<file path="config.mk">
export PLATFORM = asap7
export DESIGN_NAME = alu_operand_loader_flat
export DESIGN_NICKNAME = d
export VERILOG_FILES = /design/src/rtl/cpu_types_pkg.sv /design/src/rtl/ALU_if.sv /design/src/rtl/key_debounce.sv /design/src/rtl/alu_operand_loader.sv /design/src/flat_wrapper.sv
export SDC_FILE = /design/constraint.sdc
export NUM_CORES = 1
export LEC_CHECK = 0
export ABC_AREA = 1
export BUFFER_PORTS_ARGS = -buffer_cell BUFx2_ASAP7_75t_R
export CORE_UTILIZATION = 34
export CORNER = BC
export DETAILED_ROUTE_END_ITERATION = 16
export PLACE_DENSITY_LB_ADDON = 0.1
export SKIP_LAST_GASP = 1
export SLEW_MARGIN = 40
export SYNTH_ARGS = -nofsm -noshare
export SYNTH_HDL_FRONTEND = slang
export SYNTH_SLANG_ARGS = --single-unit
</file>
<file path="constraint.sdc">
# times in ps, capacitances in fF
create_clock -name CLK -period 385 [get_ports CLK]
set_clock_uncertainty 5 [all_clocks]
set_input_delay 57.75 -clock CLK [delete_from_list [all_inputs] [get_ports CLK]]
set_output_delay 57.75 -clock CLK [all_outputs]
set_load 1 [all_outputs]
</file>
<file path="src/rtl/cpu_types_pkg.sv">
// Shared CPU types: ALU operation encoding, operand-loader FSM states and
// the switch op-code constants used to select an ALU operation.
package cpu_types_pkg;

  typedef enum logic [3:0] {
    ALU_SLL  = 4'h0,
    ALU_SRL  = 4'h1,
    ALU_ADD  = 4'h2,
    ALU_SUB  = 4'h3,
    ALU_AND  = 4'h4,
    ALU_OR   = 4'h5,
    ALU_XOR  = 4'h6,
    ALU_NOR  = 4'h7,
    ALU_SLT  = 4'h8,
    ALU_SLTU = 4'h9
  } aluop_t;

  typedef enum logic [2:0] {
    ST_A_LO = 3'd0,
    ST_A_HI = 3'd1,
    ST_B_LO = 3'd2,
    ST_B_HI = 3'd3,
    ST_OP   = 3'd4,
    ST_DONE = 3'd5
  } loader_state_t;

  // Codes entered on SW[3:0] while the loader waits for the operation.
  localparam logic [3:0] SW_OP_SLL  = 4'd0;
  localparam logic [3:0] SW_OP_SRL  = 4'd1;
  localparam logic [3:0] SW_OP_ADD  = 4'd2;
  localparam logic [3:0] SW_OP_SUB  = 4'd3;
  localparam logic [3:0] SW_OP_AND  = 4'd4;
  localparam logic [3:0] SW_OP_OR   = 4'd5;
  localparam logic [3:0] SW_OP_XOR  = 4'd6;
  localparam logic [3:0] SW_OP_NOR  = 4'd7;
  localparam logic [3:0] SW_OP_SLT  = 4'd10;
  localparam logic [3:0] SW_OP_SLTU = 4'd11;

  function automatic logic sw_op_supported(input logic [3:0] code);
    logic ok;
    ok = code inside {SW_OP_SLL, SW_OP_SRL, SW_OP_ADD, SW_OP_SUB,
                      SW_OP_AND, SW_OP_OR, SW_OP_XOR, SW_OP_NOR,
                      SW_OP_SLT, SW_OP_SLTU};
    return ok;
  endfunction

  function automatic aluop_t sw_to_aluop(input logic [3:0] code);
    aluop_t op;
    case (code)
      SW_OP_SRL:  op = ALU_SRL;
      SW_OP_ADD:  op = ALU_ADD;
      SW_OP_SUB:  op = ALU_SUB;
      SW_OP_AND:  op = ALU_AND;
      SW_OP_OR:   op = ALU_OR;
      SW_OP_XOR:  op = ALU_XOR;
      SW_OP_NOR:  op = ALU_NOR;
      SW_OP_SLT:  op = ALU_SLT;
      SW_OP_SLTU: op = ALU_SLTU;
      default:    op = ALU_SLL;
    endcase
    return op;
  endfunction

endpackage

</file>
<file path="src/rtl/ALU_if.sv">
// Operand/operation bus between the operand loader (master) and the ALU (slave).
interface ALU_if;
  import cpu_types_pkg::*;

  logic [31:0] Port_A;
  logic [31:0] Port_B;
  aluop_t      ALUOP;

  modport master (output Port_A, output Port_B, output ALUOP);
  modport slave  (input  Port_A, input  Port_B, input  ALUOP);

endinterface

</file>
<file path="src/rtl/key_debounce.sv">
// One push-button: 2-flop synchronizer, level debouncer and a one-cycle
// press pulse on each debounced high-to-low transition.
module key_debounce #(
  parameter int DEBOUNCE_CYCLES = 50000
) (
  input  logic clk,
  input  logic rst,
  input  logic key_n,
  output logic press
);

  // Counter only has to reach DEBOUNCE_CYCLES-1; DEBOUNCE_CYCLES is at least 2.
  localparam int CNT_W = (DEBOUNCE_CYCLES > 2) ? $clog2(DEBOUNCE_CYCLES) : 1;
  localparam logic [CNT_W-1:0] CNT_LAST = CNT_W'(DEBOUNCE_CYCLES - 1);

  logic [1:0]       sync_q, sync_d;
  logic             level_q, level_d;
  logic [CNT_W-1:0] cnt_q, cnt_d;
  logic             press_q, press_d;

  always_comb begin
    sync_d  = {sync_q[0], key_n};
    level_d = level_q;
    cnt_d   = '0;
    if (sync_q[1] != level_q) begin
      if (cnt_q == CNT_LAST) begin
        level_d = sync_q[1];
      end else begin
        cnt_d = cnt_q + CNT_W'(1);
      end
    end
    press_d = level_q & ~level_d;
  end

  always_ff @(posedge clk) begin
    if (rst) begin
      sync_q  <= 2'b11;
      level_q <= 1'b1;
      cnt_q   <= '0;
      press_q <= 1'b0;
    end else begin
      sync_q  <= sync_d;
      level_q <= level_d;
      cnt_q   <= cnt_d;
      press_q <= press_d;
    end
  end

  assign press = press_q;

endmodule

</file>
<file path="src/rtl/alu_operand_loader.sv">
// Loads two 32-bit ALU operands and an operation from 16 switches, one
// half-word per debounced commit press; a clear press restarts the sequence.
module alu_operand_loader
  import cpu_types_pkg::*;
#(
  parameter int DEBOUNCE_CYCLES = 50000
) (
  input  logic        CLK,
  input  logic        RST,
  input  logic [3:0]  KEY,
  input  logic [15:0] SW,
  ALU_if.master       alu_bus,
  output logic        valid,
  output logic [2:0]  stage,
  output logic        op_err
);

  logic [3:0] press;
  logic       commit_press;
  logic       clear_press;
  logic       unused_press;

  for (genvar i = 0; i < 4; i++) begin : g_key
    key_debounce #(
      .DEBOUNCE_CYCLES(DEBOUNCE_CYCLES)
    ) u_key (
      .clk  (CLK),
      .rst  (RST),
      .key_n(KEY[i]),
      .press(press[i])
    );
  end

  assign commit_press = press[0];
  assign clear_press  = press[1];
  // KEY[3:2] are reserved buttons with no function yet.
  assign unused_press = ^press[3:2];

  loader_state_t state_q, state_d;
  logic [31:0]   port_a_q, port_a_d;
  logic [31:0]   port_b_q, port_b_d;
  aluop_t        aluop_q, aluop_d;
  logic          op_err_q, op_err_d;

  always_comb begin
    state_d  = state_q;
    port_a_d = port_a_q;
    port_b_d = port_b_q;
    aluop_d  = aluop_q;
    op_err_d = 1'b0;
    // Clear has priority so a simultaneous commit never captures anything.
    if (clear_press) begin
      state_d  = ST_A_LO;
      port_a_d = '0;
      port_b_d = '0;
      aluop_d  = ALU_SLL;
    end else begin
      case (state_q)
        ST_A_LO: if (commit_press) begin
          port_a_d[15:0] = SW;
          state_d        = ST_A_HI;
        end
        ST_A_HI: if (commit_press) begin
          port_a_d[31:16] = SW;
          state_d         = ST_B_LO;
        end
        ST_B_LO: if (commit_press) begin
          port_b_d[15:0] = SW;
          state_d        = ST_B_HI;
        end
        ST_B_HI: if (commit_press) begin
          port_b_d[31:16] = SW;
          state_d         = ST_OP;
        end
        ST_OP: if (commit_press) begin
          if (sw_op_supported(SW[3:0])) begin
            aluop_d = sw_to_aluop(SW[3:0]);
            state_d = ST_DONE;
          end else begin
            op_err_d = 1'b1;
          end
        end
        ST_DONE: if (commit_press) begin
          state_d = ST_A_LO;
        end
        default: state_d = ST_A_LO;
      endcase
    end
  end

  always_ff @(posedge CLK) begin
    if (RST) begin
      state_q  <= ST_A_LO;
      port_a_q <= '0;
      port_b_q <= '0;
      aluop_q  <= ALU_SLL;
      op_err_q <= 1'b0;
    end else begin
      state_q  <= state_d;
      port_a_q <= port_a_d;
      port_b_q <= port_b_d;
      aluop_q  <= aluop_d;
      op_err_q <= op_err_d;
    end
  end

  assign alu_bus.Port_A = port_a_q;
  assign alu_bus.Port_B = port_b_q;
  assign alu_bus.ALUOP  = aluop_q;
  assign valid          = (state_q == ST_DONE);
  assign stage          = state_q;
  assign op_err         = op_err_q;

endmodule

</file>
<file path="src/flat_wrapper.sv">
// flat-port wrapper written by rule: the top's interface ports become plain ports
module alu_operand_loader_flat import cpu_types_pkg::*;
#(
  parameter int DEBOUNCE_CYCLES = 50000
)
  (CLK, RST, KEY, SW, valid, stage, op_err, alu_bus_Port_A, alu_bus_Port_B, alu_bus_ALUOP);
  ALU_if alu_bus_i ();
  input  logic CLK;
  input  logic RST;
  input  logic [3:0] KEY;
  input  logic [15:0] SW;
  output logic valid;
  output logic [2:0] stage;
  output logic op_err;
  output wire logic [$bits(alu_bus_i.Port_A)-1:0] alu_bus_Port_A;
  output wire logic [$bits(alu_bus_i.Port_B)-1:0] alu_bus_Port_B;
  output wire logic [$bits(alu_bus_i.ALUOP)-1:0] alu_bus_ALUOP;
  assign alu_bus_Port_A = alu_bus_i.Port_A;
  assign alu_bus_Port_B = alu_bus_i.Port_B;
  assign alu_bus_ALUOP = alu_bus_i.ALUOP;
  alu_operand_loader #(.DEBOUNCE_CYCLES(DEBOUNCE_CYCLES)) u_core (.CLK(CLK), .RST(RST), .KEY(KEY), .SW(SW), .alu_bus(alu_bus_i), .valid(valid), .stage(stage), .op_err(op_err));
endmodule
</file>
<file path="asap7_excerpts/config.mk">
# From asap7/config.mk (excerpt)
# The design's config.mk overrides what is set with ?=.
export DONT_USE_CELLS          = *x1p*_ASAP7* *xp*_ASAP7*
export DONT_USE_CELLS          += SDF* ICG*
export MIN_ROUTING_LAYER       ?= M2
export MIN_CLK_ROUTING_LAYER   ?= M4
export MAX_ROUTING_LAYER       ?= M7
</file>
<file path="asap7_excerpts/tech.lef">
# From asap7/lef/asap7_tech_1x_201209.lef (excerpt)
LAYER M1
  TYPE ROUTING ;
  DIRECTION VERTICAL ;
  PITCH 0.036 ;
  WIDTH 0.018 ;
END M1
LAYER M2
  TYPE ROUTING ;
  DIRECTION HORIZONTAL ;
  WIDTH 0.018 ;
  PITCH 0.045 0.036 ;
END M2
LAYER M3
  TYPE ROUTING ;
  DIRECTION VERTICAL ;
  PITCH 0.036 ;
  WIDTH 0.018 ;
END M3
LAYER M4
  TYPE ROUTING ;
  DIRECTION HORIZONTAL ;
  PITCH 0.048 ;
  WIDTH 0.024 ;
END M4
LAYER M5
  TYPE ROUTING ;
  DIRECTION VERTICAL ;
  PITCH 0.048 ;
  WIDTH 0.024 ;
END M5
LAYER M6
  TYPE ROUTING ;
  DIRECTION HORIZONTAL ;
  PITCH 0.064 ;
  WIDTH 0.032 ;
END M6
LAYER M7
  TYPE ROUTING ;
  DIRECTION VERTICAL ;
  PITCH 0.064 ;
  WIDTH 0.032 ;
  TYPE ROUTING ;
  DIRECTION VERTICAL ;
END M7
# From asap7/lef/asap7sc7p5t_28_R_1x_220121a.lef (excerpt)
SITE asap7sc7p5t
  CLASS CORE ;
  SIZE 0.054 BY 0.270 ;
END asap7sc7p5t
</file>
<file path="asap7_excerpts/setRC.tcl">
# From asap7/setRC.tcl (excerpt)
# Resistance in kohm and capacitance in fF, per um of wire. Final timing uses extracted values instead.
set_layer_rc -layer M2 -resistance 4.62311E-02 -capacitance 1.84542E-01
set_layer_rc -layer M3 -resistance 3.63251E-02 -capacitance 1.53955E-01
set_layer_rc -layer M4 -resistance 2.03083E-02 -capacitance 1.89434E-01
set_layer_rc -layer M5 -resistance 1.93005E-02 -capacitance 1.71593E-01
set_layer_rc -layer M6 -resistance 1.18619E-02 -capacitance 1.76146E-01
set_layer_rc -layer M7 -resistance 1.25311E-02 -capacitance 1.47030E-01
set_wire_rc -signal -resistance 3.23151E-02 -capacitance 1.73323E-01
set_wire_rc -clock -resistance 5.13971E-02 -capacitance 1.44549E-01
</file>
<file path="asap7_excerpts/cells.lib">
/* Excerpt of the cell library that the flow read, with its values unchanged. It holds, for a
   selection of cell families, the type with the most total area after synthesis of run 1. It also
   covers part of the worst setup path after synthesis of run 1. Delay tables are given for some
   arcs of that path. Units and nominal conditions, the same in each file, are given once. Other
   cells, attributes and tables are omitted. */
/* asap7/lib/NLDM/asap7sc7p5t_INVBUF_RVT_FF_nldm_220122.lib.gz */
library (asap7sc7p5t_INVBUF_RVT_FF_nldm_211120) {
  delay_model : table_lookup;
  capacitive_load_unit (1,ff);
  leakage_power_unit : "1pW";
  time_unit : "1ps";
  voltage_unit : "1V";
  input_threshold_pct_fall : 50;
  input_threshold_pct_rise : 50;
  nom_temperature : 0;
  nom_voltage : 0.77;
  output_threshold_pct_fall : 50;
  output_threshold_pct_rise : 50;
  slew_lower_threshold_pct_fall : 10;
  slew_lower_threshold_pct_rise : 10;
  slew_upper_threshold_pct_fall : 90;
  slew_upper_threshold_pct_rise : 90;
  operating_conditions (PVT_0P77V_0C) {
    process : 1;
    temperature : 0;
    voltage : 0.77;
  }
  lu_table_template (delay_template_7x7_x1) {
    variable_1 : input_net_transition;
    variable_2 : total_output_net_capacitance;
  }
  cell (BUFx2_ASAP7_75t_R) {
    area : 0.0729;
    pin (Y) {
      direction : output;
      function : "A";
      timing () {
        related_pin : "A";
        timing_sense : positive_unate;
        timing_type : combinational;
        cell_rise (delay_template_7x7_x1) {
          index_1 ("5, 10, 20, 40, 80, 160, 320");
          index_2 ("1.44, 2.88, 5.76, 11.52, 23.04, 46.08, 92.16");
          values ( \
            "12.833, 15.1458, 19.2469, 27.0069, 42.2618, 72.6543, 133.354", \
            "14.375, 16.6819, 20.7855, 28.5441, 43.7948, 74.1835, 134.892", \
            "17.1077, 19.4002, 23.4934, 31.2509, 46.5124, 76.8973, 137.61", \
            "20.8177, 23.184, 27.2907, 35.1222, 50.3904, 80.7705, 141.482", \
            "25.6039, 28.1015, 32.3042, 40.0777, 55.4388, 85.8452, 146.558", \
            "31.6728, 34.398, 38.8072, 46.5747, 61.8341, 92.0182, 152.527", \
            "38.4882, 41.6179, 46.4592, 54.3858, 69.8277, 100.137, 160.306" \
          );
        }
      }
    }
    pin (A) {
      direction : input;
      capacitance : 0.577042;
    }
  }
  cell (INVx1_ASAP7_75t_R) {
    area : 0.04374;
    pin (Y) {
      direction : output;
      function : "!A";
      timing () {
        related_pin : "A";
        timing_sense : negative_unate;
        timing_type : combinational;
        cell_rise (delay_template_7x7_x1) {
          index_1 ("5, 10, 20, 40, 80, 160, 320");
          index_2 ("0.72, 1.44, 2.88, 5.76, 11.52, 23.04, 46.08");
          values ( \
            "5.14806, 7.10554, 10.9386, 18.4988, 33.611, 63.8098, 124.057", \
            "6.61307, 8.77241, 12.5882, 20.1878, 35.2695, 65.3812, 125.717", \
            "8.68634, 11.5546, 16.0743, 23.6779, 38.7117, 68.7532, 129.057", \
            "11.5826, 15.3862, 21.4407, 30.6086, 45.8807, 76.0423, 136.01", \
            "15.5679, 20.7902, 28.861, 41.2033, 59.6935, 89.9615, 149.886", \
            "21.3729, 28.3053, 39.0587, 55.8996, 80.5968, 117.616, 178.899", \
            "30.1036, 39.2435, 53.6985, 75.924, 109.691, 159.007, 233.942" \
          );
        }
      }
    }
    pin (A) {
      direction : input;
      capacitance : 0.683716;
    }
  }
}
/* asap7/lib/NLDM/asap7sc7p5t_OA_RVT_FF_nldm_211120.lib.gz */
library (asap7sc7p5t_OA_RVT_FF_nldm_211120) {
  cell (OA211x2_ASAP7_75t_R) {
    area : 0.11664;
    leakage_power () {
      value : 109.87;
    }
    pin (Y) {
      direction : output;
      function : "(A1 * B * C) + (A2 * B * C)";
    }
    pin (A1) {
      direction : input;
      capacitance : 0.541166;
    }
    pin (A2) {
      direction : input;
      capacitance : 0.570419;
    }
    pin (B) {
      direction : input;
      capacitance : 0.437017;
    }
    pin (C) {
      direction : input;
      capacitance : 0.447261;
    }
  }
}
/* asap7/lib/NLDM/asap7sc7p5t_SIMPLE_RVT_FF_nldm_211120.lib.gz */
library (asap7sc7p5t_SIMPLE_RVT_FF_nldm_250407) {
  cell (NAND2x1_ASAP7_75t_R) {
    area : 0.08748;
    cell_leakage_power : 73.0228;
    leakage_power () {
      value : 73.0228;
    }
    pin (Y) {
      direction : output;
      function : "(!A) + (!B)";
    }
    pin (A) {
      direction : input;
      capacitance : 1.07898;
    }
    pin (B) {
      direction : input;
      capacitance : 1.08055;
    }
  }
}
/* asap7/lib/NLDM/asap7sc7p5t_SEQ_RVT_FF_nldm_220123.lib */
library (asap7sc7p5t_SEQ_RVT_FF_nldm_220123) {
  cell (DFFHQNx1_ASAP7_75t_R) {
    area : 0.2916;
    leakage_power () {
      value : 150.698;
    }
    pin (QN) {
      direction : output;
      function : "IQN";
    }
    pin (CLK) {
      direction : input;
      capacitance : 0.52201;
    }
    pin (D) {
      direction : input;
      capacitance : 0.62135;
    }
    ff (IQN,IQNN) {
      clocked_on : "CLK";
      next_state : "!D";
    }
  }
}
</file>
Yosys cells after proc, flatten, opt, wreduce, memory -nomap -nowiden
Memory sizes are Yosys's and may differ from the RTL's. A register that Yosys moved wholly into a read port is not among the register bits.
Cells that the tools add are included.
{ "word_totals": {"ff_bits": 108, "mem_bits_ro": 64, "inputBits": 22, "output_inout_bits": 73, "n_memories": 1} }
{ "op_classes": {"n_addsub": 2, "eq_ne": 25, "muxes": 13, "n_bitwise": 8, "reduce_logical": 13} }
{ "mem_list": {"columns": ["memory", "depth", "width", "rd", "rd_ports_with_merged_regs", "wr", "line", "rtl"], "rows": [
  ["(name not given)", 16, 4, 1, 1, 0, "cpu_types_pkg.sv:49", "case (code)"]
]} }
{ "op_table": {"columns": ["operator", "n"], "rows": [
  ["$add 16x1->16 const B", 2],
  ["$eq 16x16->1 const B", 2],
  ["$mux 3", 7],
  ["$pmux 3 s6", 1],
  ["$eq 4x3->1 const B", 4],
  ["$ne 2x2->1 const B", 5],
  ["$reduce_bool 10->1", 1],
  ["$eq 4x2->1 const B", 2],
  ["$eq 4x4->1 const B", 2],
  ["$reduce_and 2->1", 4],
  ["$reduce_and 7->1", 1],
  ["$eq 3x2->1 const B", 2],
  ["$eq 3x3->1 const B", 2],
  ["$not 1->1", 6],
  ["$reduce_or 3->1", 2],
  ["$mux 1", 5],
  ["$eq 4x1->1 const B", 1],
  ["$logic_not 4->1", 1],
  ["$ne 2x1->1 const B", 2],
  ["$reduce_or 4->1", 1],
  ["$eq 3x1->1 const B", 1],
  ["$logic_not 3->1", 1],
  ["$reduce_and 3->1", 1],
  ["$and 1x1->1", 2],
  ["other kinds (2)", 3]
]} }

Logic depth before layout (Yosys ltp)
Gate-level depths: netlist of run 1.
{ "logic_depth": {"depth_word": 5, "ltp_mapped": 7, "ltp_nobuf": 7} }

Hierarchy
Synthesis of run 1 repeated with hierarchy kept, for this count alone.
{ "hier_totals": {"cells_unflattened": 646, "hier_area_um2": 83.354} }
{ "modules_own_cells": {"columns": ["module", "instances", "cells_each", "area_per_inst_um2", "seq_area_each_um2"], "rows": [
  ["alu_operand_loader", 1, 357, 46.700, 20.995],
  ["key_debounce (u_core.g_key[0].u_key)", 1, 150, 19.100, 5.832],
  ["key_debounce (u_core.g_key[1].u_key)", 1, 139, 17.554, 5.832]
]} }

Least setup slack after synthesis of run 1
No wires, ideal clock.
{ "synth_timing": {"path_kind": "in2reg", "start": "input RST", "end": "register u_core.state_q[1], in the netlist u_core.stage[1]", "arrival_ps": 171.0, "path_slack_ps": 194.0, "path_stages": 6, "n_path_buf": 2, "path_cell_list": "BUFx3 > INVx1 > AND2x2 > BUFx2 > OA21x2 > OA21x2"} }
{ "synth_via": {"elab_chain_cells": 1} }
{ "synth_lines": {"columns": ["item", "line", "rtl"], "rows": [
  ["from (decl)", "flat_wrapper.sv:9", "input logic RST;"],
  ["$reduce_or 2->1 (no line)", null, null],
  ["to (signal assigned)", "alu_operand_loader.sv:99", "state_q <= state_d;"],
  ["to (decl)", "alu_operand_loader.sv:39", "loader_state_t state_q, state_d;"]
]} }
Every way passes these cells.
A chain may end at the register's enable or synchronous reset.

Worst setup path in the final report of run 1
{ "layout_timing": {"start": "register u_core.state_q[0], in the netlist u_core.stage[0]", "end": "output valid"} }
{ "layout_via": {"elab_chain_cells": 1} }
{ "layout_lines": {"columns": ["item", "line", "rtl"], "rows": [
  ["$eq 3x3->1", "alu_operand_loader.sv:110", "assign valid = (state_q == ST_DONE);"],
  ["to (decl)", "flat_wrapper.sv:12", "output logic valid;"]
]} }
Every way passes these cells.

The excerpt's cells in the synthesized netlist of run 1
{ "synth_cells_by_type": {"columns": ["lib_cell", "n", "total_area_um2"], "rows": [
  ["DFFHQNx1", 112, 32.659],
  ["NAND2x1", 98, 8.573],
  ["OA211x2", 66, 7.698],
  ["INVx1", 116, 5.074],
  ["BUFx2", 11, 0.802],
  ["other types (25)", 173, 19.333],
  ["all cells", 576, 74.139]
]} }

Cell delays on the worst setup path before layout of run 1
No wires, ideal clock.
{ "synth_path_start": {"path_kind": "in2reg", "input_arrival_ps": 57.8} }
{ "synth_path_arcs": {"columns": ["lib_cell", "arc", "edge_in_out", "input_slew_ps", "load_cap_fF", "arc_delay_ps", "out_arrival_ps"], "rows": [
  ["BUFx3", "A -> Y", "fall -> fall", 0.0, 5.75, 14.9, 72.6],
  ["INVx1", "A -> Y", "fall -> rise", 12.7, 5.44, 20.3, 92.9],
  ["AND2x2", "A -> Y", "rise -> rise", 34.3, 4.72, 24.5, 117.5],
  ["BUFx2", "A -> Y", "rise -> rise", 18.4, 4.66, 21.5, 138.9],
  ["OA21x2", "B -> Y", "rise -> rise", 17.0, 0.64, 17.0, 155.9],
  ["OA21x2", "B -> Y", "rise -> rise", 6.6, 0.62, 15.1, 171.0]
]} }
{ "synth_capture": {"arrival_ps": 171.0, "required_time_ps": 365.0, "path_slack_ps": 194.0} }

==> insert_results.sql, run 1 <==
INSERT INTO impl_metrics (metric_group, metric, value, unit) VALUES
('outcome', 'run_status', 'completed', ''),
('power_and_ir_drop', 'power.density_cell_area', '8330', 'nW/um2'),
('sta', 'setup_viol', '0', ''),
('die', 'io_pins', '95', ''),
('detailed_routing', 'vias', '4800', ''),
('clock_network', 'clk_pin_slew_worst_paths', '24', 'ps'),
('layout', 'seq_area', '32.7', 'um2'),
('layout', 'nets', '683', ''),
('clock_network', 'cts-htree-levels', '3', ''),
('worst_hold_path', 'holdCritStartpoint', 'KEY[1]', ''),
('setup_path', 'critPathLaunch', 'u_core.stage[0]', ''),
('power_and_ir_drop', 'cellLeakagePower', '0.0515', 'uW'),
('clock_network', 'cts_max_path_buffers', '2', ''),
('setup_path', 'crit_fanout', '5', ''),
('sta', 'rsz_0062_raised_after_global_routing', 'false', ''),
('setup_path', 'worst_ep_arrival_time', '161', 'ps'),
('global_routing', 'grt_overflow', '0', ''),
('setup_path', 'r2r-start', 'u_core.stage[2]', ''),
('layout', 'layout_stage_area_growth_over_the_synthesis_result', '13.7', '%'),
('detailed_routing', 'wire_per_inst', '1.78', 'um'),
('clock_network', 'cts_tree', 'built', ''),
('clock_network', 'cts-buffers-inserted', '9', ''),
('place', 'place.gp.congestion', '0.530', ''),
('clock_network', 'worst_skew_pair.late_latency', '50', 'ps'),
('detailed_routing', 'drt-pass1-iter-count', '4', ''),
('detailed_routing', 'drt_wl_total', '1380', 'um'),
('sta', 'slew-limit-headroom', '45.9', '%'),
('place', 'place_area', '82.3', 'um2'),
('die', 'floorplan.die_area', '281', 'um2'),
('logic_synthesis', 'yosys.cell_types.count', '30', ''),
('detailed_routing', 'post_route_drc_violation_count', '0', ''),
('layout', 'mostFrequentLayoutCell', 'INVx1_ASAP7_75t_R', ''),
('job', 'cap_violations', '0', ''),
('layout', 'final_core_utilization', '39.4', '%'),
('clock_network', 'post-cts-setup-buffer-count', '0', ''),
('global_routing', 'wire_length_of_the_first_global_routing_pass', '2220', 'um'),
('logic_synthesis', 'ys.warnings.count', '1', ''),
('clock_network', 'hold_buffers', '0', ''),
('setup_path', 'reg2reg_slack', '164', 'ps'),
('sta', 'timing.final.hold_violations', '0', ''),
('place', 'dp_cells', '758', ''),
('sta', 'tns', '0', 'ps'),
('sta', 'final_worst_path_cycle_share', '58.0', '%'),
('logic_synthesis', 'netlist_area', '74.1', 'um2'),
('global_routing', 'gr-usage-all-layers', '6.08', '%'),
('logic_synthesis', 'mappedNetlistNets', '598', ''),
('layout', 'diodes', '0', ''),
('layout', 'layout.filler_cells', '1103', ''),
('setup_path', 'setup.worst_path.class', 'register to output pin', ''),
('die', 'core_region_area', '214', 'um2'),
('die', 'initial_core_util', '34.6', '%'),
('detailed_routing', 'drt_iter0_markers', '49', ''),
('die', 'floorplan.die.height', '16.8', 'um'),
('sta', 'max_freq', '4480', 'MHz'),
('worst_hold_path', 'hp-class', 'input pin to register', ''),
('global_routing', 'grt_pass1_vias', '4586', ''),
('sta', 'drv_slew', '0', ''),
('clock_network', 'cts_sinks', '112', ''),
('layout', 'finish.cell_count_without_fillers', '774', ''),
('logic_synthesis', 'synth_seq_area_share', '44.1', '%'),
('die', 'die_x', '16.8', 'um'),
('logic_synthesis', 'synth_seq_cells', '112', ''),
('die', 'row_count', '54', ''),
('place', 'dpl.hpwl', '982', 'um'),
('global_routing', 'grt_max_degree', '72', ''),
('setup_path', 'timing.critical_path.from_type', 'register', ''),
('setup_path', 'setup.worst_path.end_class', 'output pin', ''),
('power_and_ir_drop', 'post-layout-total-power', '702', 'uW'),
('setup_path', 'cp_data_required_time', '322', 'ps'),
('logic_synthesis', 'synthesis.area_per_instance', '0.129', 'um2'),
('power_and_ir_drop', 'power.ir.vdd_worst', '2.20', 'mV'),
('place', 'place.port_buffers', '92', ''),
('layout', 'mostFrequentLayoutCells', 'INVx1_ASAP7_75t_R, DFFHQNx1_ASAP7_75t_R, NAND2x1_ASAP7_75t_R', ''),
('detailed_routing', 'route.antenna.remaining_nets', '0', ''),
('sta', 'worst-slew-pin-transition', '173', 'ps'),
('sta', 'layout_min_cycle_time', '223', 'ps'),
('clock_network', 'cts_root_buffer', 'BUFx4_ASAP7_75t_R', ''),
('clock_network', 'cts_repair_resize_count', '0', ''),
('detailed_routing', 'detail_route.vias_per_cell', '6.20', ''),
('logic_synthesis', 'post_synth_inst_count', '576', ''),
('layout', 'postLayoutCellArea', '84.3', 'um2'),
('layout', 'multi_input_comb_area', '34.2', 'um2'),
('layout', 'proportion_of_layout_cells_with_a_drive_suffix_above_1', '33.5', '%');
-- cell families after synthesis --
group,count (synthesis),share of synthesized area (%)
xor gates and xnor gates,8,1.73
AOI/OAI and AO/OA,106,16.4
buffers and inverters,141,9.85
and+or+nand+nor,209,28.0
DFF,112,44.1
-- flip-flops by register name, indices dropped and copies added, names as in the netlist --
register                    count
u_core.alu_bus.ALUOP            4
u_core.alu_bus.Port_A          32
u_core.alu_bus.Port_B          32
u_core.g_key.u_key.cnt_q       32
u_core.g_key.u_key.level_q      2
u_core.g_key.u_key.press        2
u_core.g_key.u_key.sync_q       4
u_core.op_err                   1
u_core.stage                    3
-- area by class of cell --
cell class | instances | share of cell area [%]
Tap cell | 108 | 3.74
Multi-Input combinational cell | 323 | 40.5
Clock buffer | 14 | 1.82
Inverter | 119 | 6.29
Timing Repair Buffer | 96 | 8.37
Clock inverter | 2 | 0.519
Sequential cell | 112 | 38.7
-- worst max-delay path: stages (launching register included) --
cell	delay (ps)
DFFHQNx1_ASAP7_75t_R	51
INVx1_ASAP7_75t_R	24
AND3x1_ASAP7_75t_R	21
BUFx2_ASAP7_75t_R	14
-- where the power goes --
group          switching [uW]  internal, uW  total [uW]
logic                    13.1          5.91        19.0
clock network             149          98.0         247
registers               0.823           436         436
total                     163           540         702
-- metrics by stage --
step / hold WS, ps / setup WS, ps
finish: 14.1 / 162
global route: 10.2 / 152
CTS: 12.0 / 158
detailed placement: 25.6 / 119
global placement: 25.7 / 117
floorplan: 25.4 / 194
-- metal layers --
metal,global-route usage (%),routed length [um],vias to the layer above
M5,2.06,50,0
M4,1.97,100,58
M3,10.8,595,217
M2,15.1,635,2538
M6,0,0,0
M1,-,-,1987
M7,0,0,-
-- cells in the mapped netlist --
| library cell | count | area share [%] |
|---|---|---|
| OR2x2_ASAP7_75t_R | 3 | 0.35 |
| AO22x1_ASAP7_75t_R | 1 | 0.18 |
| AND4x1_ASAP7_75t_R | 1 | 0.14 |
| DFFHQNx1_ASAP7_75t_R | 112 | 44 |
| BUFx2_ASAP7_75t_R | 11 | 1.1 |
| INVx5_ASAP7_75t_R | 1 | 0.14 |
| NAND3x1_ASAP7_75t_R | 16 | 3.5 |
| OA211x2_ASAP7_75t_R | 66 | 10 |
| XNOR2x2_ASAP7_75t_R | 2 | 0.43 |
| INVx2_ASAP7_75t_R | 1 | 0.079 |
| XOR2x2_ASAP7_75t_R | 6 | 1.3 |
| AO21x1_ASAP7_75t_R | 4 | 0.47 |
| AOI21x1_ASAP7_75t_R | 13 | 2.0 |
| INVx1_ASAP7_75t_R | 116 | 6.8 |
| BUFx6f_ASAP7_75t_R | 3 | 0.59 |
| INVx3_ASAP7_75t_R | 1 | 0.098 |
| AOI211x1_ASAP7_75t_R | 1 | 0.24 |
| OA21x2_ASAP7_75t_R | 12 | 1.7 |
| OAI21x1_ASAP7_75t_R | 9 | 1.4 |
| BUFx3_ASAP7_75t_R | 6 | 0.71 |
| NOR2x2_ASAP7_75t_R | 4 | 0.79 |
| AND2x2_ASAP7_75t_R | 13 | 1.5 |
| NAND2x1_ASAP7_75t_R | 98 | 12 |
| BUFx4f_ASAP7_75t_R | 2 | 0.31 |
| NOR3x2_ASAP7_75t_R | 1 | 0.39 |
| NOR2x1_ASAP7_75t_R | 41 | 4.8 |
| AND3x1_ASAP7_75t_R | 17 | 2.0 |
| OR4x1_ASAP7_75t_R | 4 | 0.55 |
| NAND2x2_ASAP7_75t_R | 1 | 0.20 |
| NOR3x1_ASAP7_75t_R | 10 | 2.2 |
-- worst paths after layout --
check	depth (start not counted)	end
setup / recovery	3	valid
hold / removal	2	u_core.g_key[1].u_key.sync_q[0]
setup reg to reg	6	u_core.alu_bus.Port_B[29]
hold reg to reg	1	u_core.g_key[0].u_key.sync_q[1]
(Power assumes the default switching activity.)
==> run 2, diff against run 1 <==
--- a/config.mk
+++ b/config.mk
@@ -5,7 +5,7 @@
 export SDC_FILE = /design/constraint.sdc
 export NUM_CORES = 1
 export LEC_CHECK = 0
-export ABC_AREA = 1
+export ABC_AREA = 0
 export BUFFER_PORTS_ARGS = -buffer_cell BUFx2_ASAP7_75t_R
 export CORE_UTILIZATION = 34
 export CORNER = BC
==> constraint.sdc (replaced) <==
# times in ps, capacitances in fF
create_clock -name CLK -period 215 [get_ports CLK]
set_clock_uncertainty 5 [all_clocks]
set_input_delay 32.25 -clock CLK [delete_from_list [all_inputs] [get_ports CLK]]
set_output_delay 32.25 -clock CLK [all_outputs]
set_load 1 [all_outputs]
==> run 2 against run 1 <==
  * Synthesized cell count decreased by 7.6%
  * Clock power increased by 70%
  * Cell area decreased by 2.2%
  * Largest power group unchanged
  * Sequential cell count unchanged
  * Global-route usage increased by 0.46 points
==> insert_results.sql, run 2 <==
INSERT INTO impl_metrics (metric_group, metric, value, unit) VALUES
('detailed_routing', 'vias', '5011', ''),
('logic_synthesis', 'synthTopCellsByArea', 'DFFHQNx1_ASAP7_75t_R, OA211x2_ASAP7_75t_R, NAND2x1_ASAP7_75t_R', ''),
('outcome', 'run_status', 'completed', ''),
('global_routing', 'grt_pass1_vias', '4643', ''),
('clock_network', 'cts-buffers-inserted', '9', ''),
('sta', 'setup_viol', '0', ''),
('logic_synthesis', 'post_synth_inst_count', '532', ''),
('place', 'dpl.hpwl', '1020', 'um'),
('setup_path', 'setup.worst_path.end_class', 'output pin', ''),
('setup_path', 'timing.critical_path.to', 'valid', ''),
('logic_synthesis', 'yosys.cell_types.count', '30', ''),
('power_and_ir_drop', 'power.density_cell_area', '15100', 'nW/um2'),
('detailed_routing', 'detail_route.vias_per_cell', '6.63', ''),
('sta', 'max_freq', '4950', 'MHz'),
('layout', 'diodes', '0', ''),
('setup_path', 'crit_path_cell_trace', 'INVx2 -> BUFx6f -> AND3x1 -> BUFx2', ''),
('die', 'core_region_area', '200', 'um2'),
('power_and_ir_drop', 'cellLeakagePower', '0.0535', 'uW'),
('detailed_routing', 'drt_iter0_markers', '99', ''),
('setup_path', 'reg2reg_slack', '20', 'ps'),
('place', 'dp_cells', '722', ''),
('logic_synthesis', 'netlist_area', '69.6', 'um2'),
('logic_synthesis', 'ys.warnings.count', '1', ''),
('die', 'die_x', '16.3', 'um'),
('power_and_ir_drop', 'post-layout-total-power', '1250', 'uW'),
('clock_network', 'post-cts-setup-buffer-count', '0', ''),
('sta', 'final_worst_path_cycle_share', '94.0', '%'),
('logic_synthesis', 'synth_most_common_cell', 'DFFHQNx1_ASAP7_75t_R', ''),
('logic_synthesis', 'synth_seq_area_share', '46.9', '%'),
('layout', 'layout_stage_area_growth_over_the_synthesis_result', '18.5', '%'),
('global_routing', 'wire_length_of_the_first_global_routing_pass', '2250', 'um'),
('sta', 'layout_min_cycle_time', '202', 'ps'),
('clock_network', 'cts_sinks', '112', ''),
('setup_path', 'setup.worst_path.class', 'register to output pin', ''),
('die', 'floorplan.die_area', '266', 'um2'),
('logic_synthesis', 'postSynth.topFlopCell', 'DFFHQNx1_ASAP7_75t_R', ''),
('logic_synthesis', 'mappedNetlistNets', '554', ''),
('power_and_ir_drop', 'power.ir.vdd_worst', '3.48', 'mV'),
('global_routing', 'grt_overflow', '0', ''),
('logic_synthesis', 'async_reset_ff_share', '0', '%'),
('setup_path', 'r2r-start', 'u_core.g_key[1].u_key.cnt_q[2]', ''),
('layout', 'proportion_of_layout_cells_with_a_drive_suffix_above_1', '39.9', '%'),
('detailed_routing', 'route.antenna.remaining_nets', '0', ''),
('place', 'place.port_buffers', '92', ''),
('logic_synthesis', 'yosysTopAreaCell', 'DFFHQNx1_ASAP7_75t_R', ''),
('setup_path', 'critPathSlowestCell', 'DFFHQNx1_ASAP7_75t_R', ''),
('setup_path', 'critical_path.n_buffers_inverters', '3', ''),
('logic_synthesis', 'post-synth-top-area-fraction', '46.9', '%'),
('logic_synthesis', 'synthesis.area_per_instance', '0.131', 'um2'),
('clock_network', 'cts-htree-levels', '3', ''),
('detailed_routing', 'drt_wl_total', '1410', 'um'),
('worst_hold_path', 'hp-class', 'input pin to register', ''),
('detailed_routing', 'drt-pass1-iter-count', '4', ''),
('setup_path', 'worstReg2RegEnd', 'u_core.g_key[1].u_key.cnt_q[15]', ''),
('sta', 'worst-slew-pin-transition', '84.6', 'ps'),
('setup_path', 'worst_ep_arrival_time', '165', 'ps'),
('clock_network', 'cts_root_buffer', 'BUFx4_ASAP7_75t_R', ''),
('sta', 'timing.final.hold_violations', '0', ''),
('clock_network', 'cts_max_path_buffers', '2', ''),
('setup_path', 'reg2reg_depth', '4', ''),
('layout', 'nets', '670', ''),
('die', 'row_count', '52', ''),
('global_routing', 'grt_max_degree', '33', ''),
('sta', 'tns', '0', 'ps'),
('sta', 'slew-limit-headroom', '73.6', '%'),
('clock_network', 'worst_skew_pair.late_latency', '49', 'ps'),
('setup_path', 'critical_path.top_delay_family', 'buffers and inverters', ''),
('sta', 'drv_slew', '0', ''),
('die', 'floorplan.die.height', '16.3', 'um'),
('clock_network', 'clk_pin_slew_worst_paths', '23', 'ps'),
('setup_path', 'cp_slowest_stage_delay', '44', 'ps'),
('place', 'place.gp.congestion', '0.537', ''),
('setup_path', 'crit_fanout', '17', ''),
('layout', 'mostFrequentLayoutCells', 'BUFx2_ASAP7_75t_R, DFFHQNx1_ASAP7_75t_R, INVx1_ASAP7_75t_R', ''),
('logic_synthesis', 'synth_seq_cells', '112', ''),
('setup_path', 'critical_path_cell_count', '4', ''),
('setup_path', 'critPathLaunch', 'u_core.stage[2]', ''),
('die', 'io_pins', '95', ''),
('detailed_routing', 'post_route_drc_violation_count', '0', ''),
('setup_path', 'timing.critical_path.from_type', 'register', ''),
('die', 'initial_core_util', '34.8', '%'),
('detailed_routing', 'wire_per_inst', '1.87', 'um'),
('logic_synthesis', 'most_frequent_cells_after_synthesis', 'DFFHQNx1_ASAP7_75t_R, INVx1_ASAP7_75t_R, OA211x2_ASAP7_75t_R, NAND2x1_ASAP7_75t_R, OR3x1_ASAP7_75t_R', ''),
('clock_network', 'cts_tree', 'built', ''),
('sta', 'rsz_0062_raised_after_global_routing', 'false', ''),
('layout', 'finish.cell_count_without_fillers', '756', ''),
('setup_path', 'cp_data_required_time', '178', 'ps'),
('job', 'cap_violations', '0', ''),
('global_routing', 'gr-usage-all-layers', '6.54', '%');
run 2: cell count changes in the layout (fill, tap and decap cells not counted), moves of 15 or more:
cell / delta
NAND2x1_ASAP7_75t_R: -31
NOR2x1_ASAP7_75t_R: -29
OR3x1_ASAP7_75t_R: +28
INVx1_ASAP7_75t_R: -21
BUFx2_ASAP7_75t_R: +18
BUFx3_ASAP7_75t_R: +16
NAND3x1_ASAP7_75t_R: -15
run 2: metrics by stage:
stage	setup slack, ps	area [um2]	util (%)	hold WS [ps]
floorplan	15.0	69.6	-	25.4
global placement	18.0	79.4	39.6	25.9
detailed placement	16.7	79.4	39.6	26.0
CTS	0.588	82.2	41.0	0.0484
global route	3.16	82.4	41.2	0.257
finish	12.8	82.4	41.2	1.78
run 2: area by class of cell:
cell class	count	area [um2]
fill	1037	118
sequential	112	32.7
multi-input combinational	293	30.3
timing repair buffer	136	10.6
inverter	96	4.21
tap	104	3.03
clock buffer	13	1.46
clock inverter	2	0.146
run 2: worst reg2reg max path: cells and delay by family (launching register included):
kind	cells	stage delay, ps
simple gates	4	144
flops	1	48
run 2: layer usage:
metal | vias up | GRT usage, % | wire, um
M1 | 2024 | - | -
M2 | 2714 | 15.8 | 619
M3 | 210 | 12.1 | 637
M4 | 63 | 1.70 | 99
M5 | 0 | 2.49 | 57
M6 | 0 | 0 | 0
M7 | - | 0 | 0
run 2: repair_timing:
action,4_1_cts,5_1_grt
pin swaps,0,0
hold buffers,16,3
resized for setup,1,2
endpoints found under the setup margin,1,1
endpoints found under the hold margin,29,8
run 2: how the worst min path moves through the flow:
stage	from	endpoint	slack (ps)	cells past startpoint
floorplan	u_core.g_key[0].u_key.sync_q[0]	u_core.g_key[0].u_key.sync_q[1]	25	1
global placement	u_core.g_key[1].u_key.sync_q[0]	u_core.g_key[1].u_key.sync_q[1]	26	1
detailed placement	u_core.g_key[1].u_key.sync_q[0]	u_core.g_key[1].u_key.sync_q[1]	26	1
CTS	SW[5]	u_core.alu_bus.Port_B[5]	0.05	2
global route	SW[6]	u_core.alu_bus.Port_A[6]	0.3	2
finish	SW[6]	u_core.alu_bus.Port_B[6]	2	2
run 2: logic make-up (layout without fill, tap and decap cells):
family,Yosys count,after routing,synth area share [%]
AO/OA/AOI/OAI,90,90,15.5
XOR/XNOR,9,9,2.07
buffers and inverters,127,247,9.45
flip-flops,112,112,46.9
AND/OR/NAND/NOR,194,194,26.0
run 2: where the power goes:
group	switching [uW]	internal [uW]	leakage [uW]
combinational	25.1	18.2	0.0340
sequential	1.16	780	0.0183
clock	255	166	0.00123
==> run 3, diff against run 2 <==
--- a/config.mk
+++ b/config.mk
@@ -5,12 +5,12 @@
 export SDC_FILE = /design/constraint.sdc
 export NUM_CORES = 1
 export LEC_CHECK = 0
-export ABC_AREA = 0
+export ABC_AREA = 1
 export BUFFER_PORTS_ARGS = -buffer_cell BUFx2_ASAP7_75t_R
 export CORE_UTILIZATION = 34
 export CORNER = BC
 export DETAILED_ROUTE_END_ITERATION = 16
-export PLACE_DENSITY_LB_ADDON = 0.1
+export PLACE_DENSITY = 0.63
 export SKIP_LAST_GASP = 1
 export SLEW_MARGIN = 40
 export SYNTH_ARGS = -nofsm -noshare
==> constraint.sdc (replaced) <==
# times in ps, capacitances in fF
create_clock -name CLK -period 260 [get_ports CLK]
set_clock_uncertainty 5 [all_clocks]
set_input_delay 39 -clock CLK [delete_from_list [all_inputs] [get_ports CLK]]
set_output_delay 39 -clock CLK [all_outputs]
set_load 1 [all_outputs]
==> run 3 against run 2 <==
  * First-iteration DRC count fell by 4.0%
  * Combinational power decreased by 25%
  * Hold slack improved by 0.89 ps
  * Power is 11% lower
  * Non-clock buffer count fell by 27
  * Sequential cell count unchanged
  * Clock power increased by 3%
  * Cell area is 4.7% higher
  * Largest cell class is now multi-input gates
  * Largest power group unchanged
  * Highest routed layer unchanged
==> insert_results.sql, run 3 (same netlist as run 1, synthesis figures left out) <==
INSERT INTO impl_metrics (metric_group, metric, value, unit) VALUES
('outcome', 'run_status', 'completed', ''),
('layout', 'proportion_of_layout_cells_with_a_drive_suffix_above_1', '34.8', '%'),
('sta', 'slew-limit-headroom', '65.7', '%'),
('global_routing', 'gr-usage-all-layers', '5.89', '%'),
('setup_path', 'reg2reg_slack', '58', 'ps'),
('sta', 'setup_viol', '0', ''),
('die', 'io_pins', '95', ''),
('place', 'place.port_buffers', '92', ''),
('job', 'cap_violations', '0', ''),
('sta', 'layout_min_cycle_time', '210', 'ps'),
('setup_path', 'crit_fanout', '5', ''),
('die', 'floorplan.die.height', '16.8', 'um'),
('power_and_ir_drop', 'power.ir.vdd_worst', '4.13', 'mV'),
('sta', 'drv_slew', '0', ''),
('detailed_routing', 'detail_route.vias_per_cell', '6.21', ''),
('place', 'dpl.hpwl', '999', 'um'),
('global_routing', 'wire_length_of_the_first_global_routing_pass', '2200', 'um'),
('detailed_routing', 'post_route_drc_violation_count', '0', ''),
('die', 'core_region_area', '214', 'um2'),
('detailed_routing', 'drt_iter0_markers', '95', ''),
('setup_path', 'timing.critical_path.from_type', 'register', ''),
('setup_path', 'setup.worst_path.class', 'register to output pin', ''),
('power_and_ir_drop', 'cellLeakagePower', '0.0530', 'uW'),
('sta', 'final_worst_path_cycle_share', '80.8', '%'),
('clock_network', 'worst_skew_pair.late_latency', '53', 'ps'),
('layout', 'final_core_utilization', '40.3', '%'),
('sta', 'tns', '0', 'ps'),
('clock_network', 'cts_root_buffer', 'BUFx4_ASAP7_75t_R', ''),
('detailed_routing', 'route.antenna.remaining_nets', '0', ''),
('clock_network', 'cts_max_path_buffers', '2', ''),
('die', 'floorplan.die_area', '281', 'um2'),
('place', 'place.gp.congestion', '0.517', ''),
('global_routing', 'grt_pass1_vias', '4717', ''),
('sta', 'max_freq', '4760', 'MHz'),
('setup_path', 'r2r-start', 'u_core.g_key[1].u_key.cnt_q[0]', ''),
('clock_network', 'cts_tree', 'built', ''),
('global_routing', 'grt_overflow', '0', ''),
('setup_path', 'reg2reg_depth', '6', ''),
('sta', 'worst-slew-pin-transition', '110', 'ps'),
('die', 'row_count', '54', ''),
('clock_network', 'cts-htree-levels', '3', ''),
('sta', 'timing.final.hold_violations', '0', ''),
('setup_path', 'cp_slowest_stage_delay', '52', 'ps'),
('setup_path', 'timing.critical_path.to', 'valid', ''),
('die', 'die_x', '16.8', 'um'),
('clock_network', 'cts_sinks', '112', ''),
('layout', 'mostFrequentLayoutCells', 'INVx1_ASAP7_75t_R, DFFHQNx1_ASAP7_75t_R, BUFx2_ASAP7_75t_R', ''),
('setup_path', 'worstReg2RegEnd', 'u_core.g_key[1].u_key.cnt_q[8]', ''),
('detailed_routing', 'vias', '4884', ''),
('sta', 'rsz_0062_raised_after_global_routing', 'false', ''),
('global_routing', 'grt_max_degree', '36', ''),
('clock_network', 'cts-buffers-inserted', '9', ''),
('layout', 'mostFrequentLayoutCell', 'INVx1_ASAP7_75t_R', ''),
('clock_network', 'cts_repair_resize_count', '0', ''),
('setup_path', 'crit_path_cell_trace', 'INVx1 -> AND3x1 -> BUFx2', ''),
('clock_network', 'clk_pin_slew_worst_paths', '28', 'ps'),
('setup_path', 'critPathSlowestCell', 'DFFHQNx1_ASAP7_75t_R', ''),
('layout', 'layout_stage_area_growth_over_the_synthesis_result', '16.3', '%'),
('setup_path', 'setup.worst_path.end_class', 'output pin', ''),
('detailed_routing', 'drt-pass1-iter-count', '3', ''),
('detailed_routing', 'drt_wl_total', '1350', 'um'),
('worst_hold_path', 'hp-class', 'input pin to register', ''),
('setup_path', 'critPathLaunch', 'u_core.stage[0]', ''),
('detailed_routing', 'wire_per_inst', '1.71', 'um'),
('setup_path', 'cp_data_required_time', '216', 'ps'),
('die', 'initial_core_util', '34.6', '%'),
('layout', 'diodes', '0', ''),
('power_and_ir_drop', 'power.density_cell_area', '12900', 'nW/um2'),
('layout', 'nets', '696', ''),
('setup_path', 'worst_ep_arrival_time', '166', 'ps');
==> run 3: cell count changes in the layout (fill, tap and decap cells not counted), moves of 10 or more <==
cell,previous run,this run
AND4x1_ASAP7_75t_R,15,1
AOI21x1_ASAP7_75t_R,3,13
BUFx2_ASAP7_75t_R,112,102
BUFx3_ASAP7_75t_R,20,5
INVx1_ASAP7_75t_R,95,116
NAND2x1_ASAP7_75t_R,67,98
NAND3x1_ASAP7_75t_R,1,16
NOR2x1_ASAP7_75t_R,12,41
OR3x1_ASAP7_75t_R,28,0
==> run 3: layout make-up <==
type / count / area (um2)
clock buffer: 10 / 1.36
clock inverter: 6 / 1.44
fill: 1008 / 128
inverter: 119 / 5.31
multi-input combinational: 323 / 34.2
sequential: 112 / 32.7
tap: 108 / 3.15
timing repair buffer: 109 / 8.16
==> run 3: what timing repair did <==
item,CTS,global route
setup buffers,0,0
hold buffers,2,8
hold endpoints to repair,2,23
==> run 3: power breakdown <==
group,total [uW],internal [uW],switching (uW)
combinational,32.4,12.2,20.2
clock,435,167,268
sequential,647,646,1.24
==> run 3: metrics by stage <==
step           hold slack [ps]  total power (uW)  worst slack (ps)  area, um2  cells
3_5_place_dp              25.6               703              57.2       82.7    761
6_report                  2.67              1110              49.8       86.3    787
3_3_place_gp              25.7               702              58.1       82.7    761
5_1_grt                  0.118              1140              41.6       86.3    787
4_1_cts                  0.537              1120              48.8       85.7    779
2_1_floorplan             25.4               690              80.7       74.1    576
==> run 3: how the worst min path moves through the flow <==
stage	from	endpoint	cells after the start
3_3_place_gp	u_core.g_key[1].u_key.sync_q[0]	u_core.g_key[1].u_key.sync_q[1]	1
6_report	SW[4]	u_core.alu_bus.Port_A[4]	2
4_1_cts	SW[9]	u_core.alu_bus.Port_B[9]	2
3_5_place_dp	u_core.g_key[0].u_key.sync_q[0]	u_core.g_key[0].u_key.sync_q[1]	1
5_1_grt	SW[4]	u_core.alu_bus.Port_B[4]	2
2_1_floorplan	u_core.g_key[0].u_key.sync_q[0]	u_core.g_key[0].u_key.sync_q[1]	1
==> run 3: critical path: cells and delay by family, from the launching register on <==
| family | cells | cell delay [ps] |
|---|---|---|
| flip-flops | 1 | 52 |
| buffers and inverters | 2 | 40 |
| AND/OR/NAND/NOR | 1 | 22 |
==> run 3: metal layers <==
metal  vias up  track usage (%)  wire length (um)
M7           -                0                 0
M6           0                0                 0
M5           0             1.66                34
M4          43             2.06               113
M3         221             11.4               624
M2        2607             13.7               573
M1        2013                -                 -
